==> src/rtl/serial_word_collector.sv <==
// Serial-in, parallel-out word collector: LSB-first bits into BITS-wide words,
// presented on a valid/ready holding register with sticky framing/overrun flags.
module serial_word_collector #(
    parameter int BITS = 4
) (
    input  logic            CLK,
    input  logic            RST_N,
    input  logic            SI,
    input  logic            En,
    input  logic            Sync,
    input  logic            Ready,
    input  logic            Clr,
    output logic [BITS-1:0] Data,
    output logic            Valid,
    output logic            Overrun,
    output logic            FrameErr,
    output logic            Busy
);

    localparam int CW = $clog2(BITS + 1);

    if (BITS < 2) begin : g_bits_check
        $error("serial_word_collector: BITS must be >= 2");
    end

    typedef enum logic {
        IDLE  = 1'b0,
        SHIFT = 1'b1
    } state_e;

    state_e          state_q, state_d;
    logic [BITS-1:0] sr_q, sr_d;
    logic [CW-1:0]   cnt_q, cnt_d;
    logic [BITS-1:0] data_q, data_d;
    logic            valid_q, valid_d;
    logic            ovr_q, ovr_d;
    logic            ferr_q, ferr_d;

    logic            last_bit;
    logic            done;
    logic            ferr_set;
    logic            ovr_set;
    logic [BITS-1:0] word;

    assign word     = {SI, sr_q[BITS-1:1]};
    assign last_bit = (cnt_q == CW'(BITS - 1));

    always_ff @(posedge CLK or negedge RST_N) begin
        if (!RST_N) begin
            state_q <= IDLE;
        end else begin
            state_q <= state_d;
        end
    end

    always_comb begin
        state_d = state_q;
        unique case (state_q)
            IDLE: begin
                if (En && Sync) begin
                    state_d = SHIFT;
                end
            end
            SHIFT: begin
                if (En && !Sync && last_bit) begin
                    state_d = IDLE;
                end
            end
            default: state_d = IDLE;
        endcase
    end

    always_comb begin
        Busy = (state_q == SHIFT);
    end

    // Shift register, bit counter and word-completion detection
    always_comb begin
        sr_d     = sr_q;
        cnt_d    = cnt_q;
        done     = 1'b0;
        ferr_set = 1'b0;
        if (En) begin
            if (Sync) begin
                sr_d     = {SI, {(BITS-1){1'b0}}};
                cnt_d    = CW'(1);
                ferr_set = (state_q == SHIFT);
            end else if (state_q == SHIFT) begin
                sr_d = word;
                if (last_bit) begin
                    cnt_d = '0;
                    done  = 1'b1;
                end else begin
                    cnt_d = cnt_q + CW'(1);
                end
            end
        end
    end

    // Holding register; a consumed slot may be refilled in the same cycle
    always_comb begin
        data_d  = data_q;
        valid_d = valid_q;
        ovr_set = 1'b0;
        if (done) begin
            if (!valid_q || Ready) begin
                data_d  = word;
                valid_d = 1'b1;
            end else begin
                ovr_set = 1'b1;
            end
        end else if (valid_q && Ready) begin
            valid_d = 1'b0;
        end
        ovr_d  = ovr_set | (ovr_q & ~Clr);
        ferr_d = ferr_set | (ferr_q & ~Clr);
    end

    always_ff @(posedge CLK or negedge RST_N) begin
        if (!RST_N) begin
            sr_q    <= '0;
            cnt_q   <= '0;
            data_q  <= '0;
            valid_q <= 1'b0;
            ovr_q   <= 1'b0;
            ferr_q  <= 1'b0;
        end else begin
            sr_q    <= sr_d;
            cnt_q   <= cnt_d;
            data_q  <= data_d;
            valid_q <= valid_d;
            ovr_q   <= ovr_d;
            ferr_q  <= ferr_d;
        end
    end

    assign Data     = data_q;
    assign Valid    = valid_q;
    assign Overrun  = ovr_q;
    assign FrameErr = ferr_q;

endmodule
==> config.mk <==
export PLATFORM = ihp-sg13g2
export DESIGN_NAME = serial_word_collector
export DESIGN_NICKNAME = d
export VERILOG_FILES = /design/src/rtl/serial_word_collector.sv
export SDC_FILE = /design/constraint.sdc
export NUM_CORES = 1
export LEC_CHECK = 0
export BUFFER_PORTS_ARGS = -buffer_cell sg13g2_buf_2
export CAP_MARGIN = 5
export CORE_AREA = 18 18 81 84
export CTS_CLUSTER_SIZE = 8
export DETAILED_ROUTE_END_ITERATION = 16
export DIE_AREA = 0 0 99 102
export PLACE_DENSITY_LB_ADDON = 0.2
export RECOVER_POWER = 100
export SLEW_MARGIN = 20
export SYNTH_ARGS = -nofsm -noshare
export SYNTH_HDL_FRONTEND = slang
export SYNTH_SLANG_ARGS = --single-unit
==> constraint.sdc <==
create_clock -name CLK -period 1.2 [get_ports CLK]
set_input_delay 0.24 -clock CLK [delete_from_list [all_inputs] [get_ports CLK]]
set_output_delay 0.24 -clock CLK [all_outputs]
set_load 0.05 [all_outputs]
==> impl_metrics.py, run 1 <==
metrics = {
    "hold_path": {
        "hold-path-endpoint": "FrameErr$_DFF_PN0_",
        "min-delay-start": "Clr",
        "min_delay_worst_type": "in -> reg",
        "hold_depth": 3,
    },
    "setup_path": {
        "setup.worst_path.end_class": "flip-flop",
        "count_of_cells_along_the_worst_register_to_register_path": 3,
        "reg2reg_slack_ps": 210,
        "worstReg2RegStart": "Busy$_DFF_PN0_",
        "timing_worst_setup_path_type": "reg -> reg",
        "r2r-end": "Data[0]$_DFFE_PN0P_",
        "setup.worst_path.start": "Busy$_DFF_PN0_",
        "timing.critical_path.fanout_max": 8,
        "cp.arrival_ps": 1060,
        "startpoint_type": "flip-flop",
        "critPathRequiredTime_ps": 1270,
    },
    "clock_tree": {
        "post_cts.repair.setup_buffers": 0,
        "cts_num_sinks": 14,
        "cts_resized": 0,
        "clkLatencyLatePin_ps": 170,
        "cts_root_buf": "sg13g2_buf_2",
        "cts_hold_buf": 0,
        "clock_path_buffers": 2,
        "clock_slew_at_the_register_clock_pins_of_the_worst_setup_and_hold_paths_ps": 80,
        "cts_tree": "done",
        "tritoncts.num_buffers": 3,
        "cts_htree_levels": 1,
    },
    "final_layout": {
        "area_growth_syn_to_layout_pct": 13.12,
        "antennaDiodeCount": 0,
        "drive_gt1_share_pct": 17.39,
        "layout.area.seq_um2": 685.8,
        "design.final.nets": 78,
        "nFillCells": 272,
        "finalNonFillerCells": 69,
        "multi_input_area_um2": 410.1,
    },
    "placement": {
        "post-place-cells": 66,
        "numPortBuffers": 14,
        "place_congestion": 0.4591,
        "dp_hpwl_mm": 1.470,
    },
    "timing": {
        "grt_setup_unrepaired": "false",
        "fin_tns_setup_ps": 0,
        "hold_viol_final": 0,
        "fin_hold_ws_ps": 247.6,
        "number_of_max_fanout_violations_in_the_final_report": 0,
        "period_minus_slack_ps": 987.4,
        "finalClockSkew_ps": 2.312,
        "layout_worst_path_cycle_share_pct": 82.28,
        "fmax_mhz": 1013,
        "timing_max_transition_violations_final": 0,
        "tightest_slew_ps": 249.6,
        "timing.final.setup_violations": 0,
        "relSlewSlack_pct": 90.04,
    },
    "route": {
        "average_wire_length_per_cell_after_detail_routing_um": 25.72,
        "drt-pass1-iter-count": 3,
        "dr_total_vias": 404,
        "initialDrtViolationCount": 27,
        "detailed_route_wire_length_mm": 1.775,
        "route.detailed.vias_per_inst": 5.855,
        "residual_drc": 0,
        "route.antenna.remaining_nets": 0,
    },
    "synthesis": {
        "syn_area_per_cell_um2": 21.70,
        "yosys_register_bits": 14,
        "dominantRegCellSynth": "sg13g2_dfrbpq_1",
        "yosys.cell_types.count": 16,
        "most_instantiated_library_cell_after_synthesis": "sg13g2_dfrbpq_1",
        "synth_commonest_cells": "sg13g2_dfrbpq_1 (14), sg13g2_mux2_1 (6), sg13g2_nand2b_1 (5), sg13g2_o21ai_1 (5), sg13g2_and2_1 (3)",
        "mappedNetlistArea_um2": 1107,
        "mapped_cells": 51,
        "sequential_element_share_of_the_synthesized_area_pct": 61.97,
        "synth_top_cells_by_area": "sg13g2_dfrbpq_1 (62%), sg13g2_mux2_1 (9.8%), sg13g2_nand2b_1 (4.1%), sg13g2_o21ai_1 (4.1%), sg13g2_nand2b_2 (2.6%)",
        "ys.warnings.count": 1,
        "synth_top_cell_by_area": "sg13g2_dfrbpq_1",
        "post-synth-top-area-fraction_pct": 61.97,
        "postSynthNetCount": 58,
    },
    "power_and_ir_drop": {
        "ir_drop_worst_case_vdd_uv": 3099,
        "power.static_leakage_uw": 0.1760,
        "power.density_cell_area_nw_per_um2": 1032,
    },
    "global_routing": {
        "grt_pass1_wl_mm": 2.973,
        "grt_use_total_pct": 2.806,
        "initial_antenna_violation_count": 0,
        "globalRoute.totalOverflow": 0,
        "first_global_vias": 449,
        "grt_max_degree": 9,
    },
    "die": {
        "tapCellCount": 0,
        "design.die.area_um2": 10100,
        "chipHeight_um": 102,
        "design.core.area_um2": 4010,
        "pin_count": 15,
        "initial_core_utilization_pct": 27.60,
        "core.rowCount": 17,
        "dieWidth_um": 99,
    },
    "run_status": {
        "outcome": "completed",
    },
    "run": {
        "max_cap_violation_count": 0,
    },
}
[cells by family (layout without fill, tap and decap cells)]
family	after synthesis	count (layout)	synth area share, %
simple gates	18	18	17.21
flops	14	14	61.97
compound gates	11	11	9.994
mux	6	6	9.837
buf+inv	2	20	0.9837
[worst max-delay path, stage by stage, from the launching register on]
cell             delay (ps)
sg13g2_dfrbpq_1         270
sg13g2_nand2_1          130
sg13g2_nor4_2           270
sg13g2_mux2_1           210
[final cells by class]
class | count | share of cell area [%]
clock buffers | 3 | 2.174
flip-flops and latches | 14 | 54.78
inverters | 2 | 0.8696
multi-input cells | 35 | 32.75
repair buffers | 15 | 9.420
[worst max-delay path by stage]
stage / to / slack, ps / cells past startpoint
after floorplan: Data[0]$_DFFE_PN0P_ / 110 / 3
after global placement: Data[3]$_DFFE_PN0P_ / 140 / 4
after detailed placement: Data[3]$_DFFE_PN0P_ / 110 / 4
after CTS: Data[3]$_DFFE_PN0P_ / 190 / 3
after global routing: Data[2]$_DFFE_PN0P_ / 110 / 3
final: Data[0]$_DFFE_PN0P_ / 210 / 3
[placed cells by master (no fill, tap or decap), drive strengths merged]
master / synthesis / routed
a21o: 2 / 2
a21oi: 2 / 2
a22oi: 2 / 2
and2: 3 / 3
and3: 1 / 1
buf: 0 / 18
dfrbpq: 14 / 14
inv: 2 / 2
mux2: 6 / 6
nand2: 2 / 2
nand2b: 7 / 7
nor2: 1 / 1
nor2b: 2 / 2
nor4: 1 / 1
o21ai: 5 / 5
or3: 1 / 1
[per-layer routing]
layer	wire length, um	GRT usage [%]	up-vias
Metal1	-	-	227
Metal2	986	6.958	177
Metal3	788	4.496	0
Metal4	0	0	0
Metal5	0	0	-
[metrics by stage]
step / util [%] / setup slack, ps / area (um^2) / total power (uW)
5_1_grt: 31.22 / 110.1 / 1252 / 1351
4_1_cts: 31.67 / 185.4 / 1270 / 1325
6_report: 31.22 / 212.6 / 1252 / 1292
3_3_place_gp: 31.00 / 136.4 / 1243 / 1190
2_1_floorplan: - / 114.6 / 1107 / 1081
3_5_place_dp: 31.00 / 114.0 / 1243 / 1192
[state kept, by name (all words and copies together) (netlist names)]
name and count:
Busy 1, Data 4, FrameErr 1, Overrun 1
Valid 1, cnt_q 3, sr_q 3
[report_power, final]
group	total, uW	switching, uW	internal (uW)
Clock	142	91.6	50.5
Combinational	314	202	112
Sequential	836	57.8	778
No activity file was read; power rests on OpenSTA's default activity.
==> inputs of run 2 (changes only) <==
ABC_AREA = 1   (was not set)
clock period = 0.9 ns   (was 1.2 ns; I/O delays follow)
==> run 2 against run 1 <==
Die area unchanged; cell area decreased by 1.3%; combinational power grew 40%; synthesized cell count increased by 14%; worst setup slack got worse by 110 ps; critical path type unchanged.
==> impl_metrics.py, run 2 <==
metrics = {
    "run_status": {
        "outcome": "completed",
    },
    "global_routing": {
        "grt_use_total_pct": 2.785,
        "initial_antenna_violation_count": 0,
        "first_global_vias": 456,
        "globalRoute.totalOverflow": 0,
        "grt_max_degree": 9,
        "grt_pass1_wl_mm": 2.923,
    },
    "synthesis": {
        "post-synth-top-area-fraction_pct": 64.73,
        "postSynthNetCount": 65,
        "synth_commonest_cells": "sg13g2_nand2_1 (17), sg13g2_dfrbpq_1 (14), sg13g2_inv_1 (5), sg13g2_o21ai_1 (5), sg13g2_nand4_1 (4)",
        "sequential_element_share_of_the_synthesized_area_pct": 64.73,
        "mappedNetlistArea_um2": 1060,
        "syn_area_per_cell_um2": 18.27,
        "synth.mux.area_fraction_pct": 1.712,
        "yosys_register_bits": 14,
        "synth_comb_area_leader": "simple AND/OR/NAND/NOR gates",
        "ys.warnings.count": 1,
        "yosys.cell_types.count": 15,
        "dominantRegCellSynth": "sg13g2_dfrbpq_1",
        "synth_compound_area_share_pct": 6.161,
        "synth_top_cells_by_area": "sg13g2_dfrbpq_1 (65%), sg13g2_nand2_1 (12%), sg13g2_o21ai_1 (4.3%), sg13g2_nand4_1 (4.1%), sg13g2_inv_1 (2.6%)",
        "synth_simple_gate_area_share_pct": 24.83,
        "post_synth_xor_area_fraction_pct": 0,
        "mapped_cells": 58,
        "most_instantiated_library_cell_after_synthesis": "sg13g2_nand2_1",
        "synth_top_cell_by_area": "sg13g2_dfrbpq_1",
    },
    "clock_tree": {
        "cts_resized": 0,
        "post_cts.repair.setup_buffers": 0,
        "clock_path_buffers": 2,
        "cts_root_buf": "sg13g2_buf_2",
        "cts_num_sinks": 14,
        "tritoncts.num_buffers": 3,
        "clock_slew_at_the_register_clock_pins_of_the_worst_setup_and_hold_paths_ps": 80,
        "clkLatencyLatePin_ps": 170,
        "cts_tree": "done",
        "cts_hold_buf": 0,
        "cts_htree_levels": 1,
    },
    "route": {
        "detailed_route_wire_length_mm": 1.821,
        "drt-pass1-iter-count": 2,
        "residual_drc": 0,
        "dr_total_vias": 431,
        "wl_metal2_mm": 1.066,
        "metal4RoutedLength_um": 15,
        "metal3WireLength_um": 738,
        "route.detailed.vias_per_inst": 5.388,
        "route.antenna.remaining_nets": 0,
        "initialDrtViolationCount": 30,
        "average_wire_length_per_cell_after_detail_routing_um": 22.76,
    },
    "placement": {
        "placement.setup.worst_slack_ps": 61.81,
        "place_congestion": 0.4499,
        "numPortBuffers": 14,
        "dp_hpwl_mm": 1.482,
    },
    "setup_path": {
        "max_stage_delay_ps": 220,
        "cp_top_family": "simple AND/OR/NAND/NOR gates",
        "setup.worst_path.end_class": "flip-flop",
        "critPathRequiredTime_ps": 960,
        "timing_worst_setup_path_type": "reg -> reg",
        "startpoint_type": "flip-flop",
        "timing.critical_path.fanout_max": 5,
        "critical_path.cell_chain": "nand2_2 -> nor2_2 -> buf_1 -> nand4_1 -> nand2_1",
        "timing.critical_path.depth": 5,
        "crit_path_top_delay_cell": "sg13g2_dfrbpq_2",
        "cp.arrival_ps": 860,
        "cp_num_buf_inv": 1,
        "count_of_cells_along_the_worst_register_to_register_path": 5,
    },
    "die": {
        "design.core.area_um2": 4010,
        "dieWidth_um": 99,
        "tapCellCount": 0,
        "design.die.area_um2": 10100,
        "core.rowCount": 17,
        "initial_core_utilization_pct": 26.43,
        "chipHeight_um": 102,
        "pin_count": 15,
    },
    "final_layout": {
        "design.final.nets": 88,
        "layout.area.seq_um2": 687.7,
        "final_cell_mix": "sg13g2_nand2_1 (17), sg13g2_buf_1 (14), sg13g2_dfrbpq_1 (13)",
        "drive_gt1_share_pct": 16.25,
        "multi_input_area_um2": 346.6,
        "nFillCells": 285,
        "antennaDiodeCount": 0,
        "layout.cells.most_common": "sg13g2_nand2_1",
        "area_growth_syn_to_layout_pct": 16.61,
        "largest_register_ffs": 4,
    },
    "timing": {
        "fin_tns_setup_ps": 0,
        "number_of_max_fanout_violations_in_the_final_report": 0,
        "grt_setup_unrepaired": "false",
        "timing.final.setup_violations": 0,
        "fmax_mhz": 1255,
        "layout_worst_path_cycle_share_pct": 88.51,
        "timing.final.ws_setup_ps": 103.4,
        "finalClockSkew_ps": 0.1645,
        "tightest_slew_ps": 236.5,
        "timing_max_transition_violations_final": 0,
        "relSlewSlack_pct": 90.57,
        "hold_viol_final": 0,
        "period_minus_slack_ps": 796.6,
    },
    "run": {
        "max_cap_violation_count": 0,
    },
    "power_and_ir_drop": {
        "power.static_leakage_uw": 0.1742,
        "ir_drop_worst_case_vdd_uv": 7389,
        "fin_total_pwr_uw": 1786,
        "power.density_cell_area_nw_per_um2": 1445,
    },
    "hold_path": {
        "hold_depth": 4,
        "min_delay_worst_type": "in -> reg",
    },
}
-- run 2: cell types whose count changed after synthesis, moves of 2 or more --
| cell | delta |
|---|---|
| sg13g2_and2_1 | -2 |
| sg13g2_inv_1 | +3 |
| sg13g2_nand2_1 | +15 |
| sg13g2_mux2_1 | -5 |
| sg13g2_a21o_1 | -2 |
| sg13g2_nor2_2 | +2 |
| sg13g2_nand4_1 | +4 |
| sg13g2_nand2b_2 | -2 |
| sg13g2_nand2_2 | +2 |
| sg13g2_nand2b_1 | -4 |
-- run 2: cells by family (layout without fill, tap and decap cells) --
group | count (synthesis) | in the layout
buffers and inverters | 5 | 27
DFF | 14 | 14
and+or+nand+nor | 31 | 31
AOI/OAI and AO/OA | 7 | 7
muxes | 1 | 1
-- run 2: tightest hold or removal path, cell delays in order --
cell	delay (ps)
sg13g2_buf_2	50
sg13g2_inv_1	30
sg13g2_nand2_1	40
sg13g2_o21ai_1	40
-- run 2: where the power goes --
part	internal, uW	total, uW	switching (uW)
Combinational	120	441	322
Clock	79.6	206	126
Sequential	1070	1140	65.0
-- run 2: path summary, 6_finish.rpt --
| check | from | to | slack (ps) |
|---|---|---|---|
| hold reg to reg | Data[1]$_DFFE_PN0P_ | Data[1]$_DFFE_PN0P_ | 300 |
| max in group asynchronous | RST_N | cnt_q[2]$_DFFE_PN0P_ | 260 |
| min in group asynchronous | RST_N | Data[2]$_DFFE_PN0P_ | 340 |
| setup / recovery | Busy$_DFF_PN0_ | Data[3]$_DFFE_PN0P_ | 100 |
| hold / removal | Clr | FrameErr$_DFF_PN0_ | 190 |
| setup reg to reg | Busy$_DFF_PN0_ | Data[3]$_DFFE_PN0P_ | 100 |
-- run 2: per-stage QoR --
step / utilization [%] / std cells / cell area (um^2) / hold slack, ps
finish: 30.81 / 80 / 1236 / 191.5
global route: 30.81 / 80 / 1236 / 176.6
CTS: 31.40 / 80 / 1259 / 186.0
detailed placement: 30.54 / 76 / 1225 / 279.6
global placement: 30.54 / 76 / 1225 / 279.8
floorplan: - / 58 / 1061 / 271.0
-- run 2: area by class of cell --
class | instances | share of cell area [%]
Clock buffer | 4 | 2.790
Sequential cell | 14 | 55.65
Multi-Input combinational cell | 39 | 28.05
Timing Repair Buffer | 18 | 11.31
Inverter | 5 | 2.203
-- run 2: metal layers --
| layer | share of wire (%) | GRT usage [%] | vias up |
|---|---|---|---|
| Metal5 | 0 | 0 | - |
| Metal2 | 59 | 7.663 | 184 |
| Metal4 | 0.82 | 0 | 0 |
| Metal3 | 41 | 3.865 | 2 |
| Metal1 | - | - | 245 |
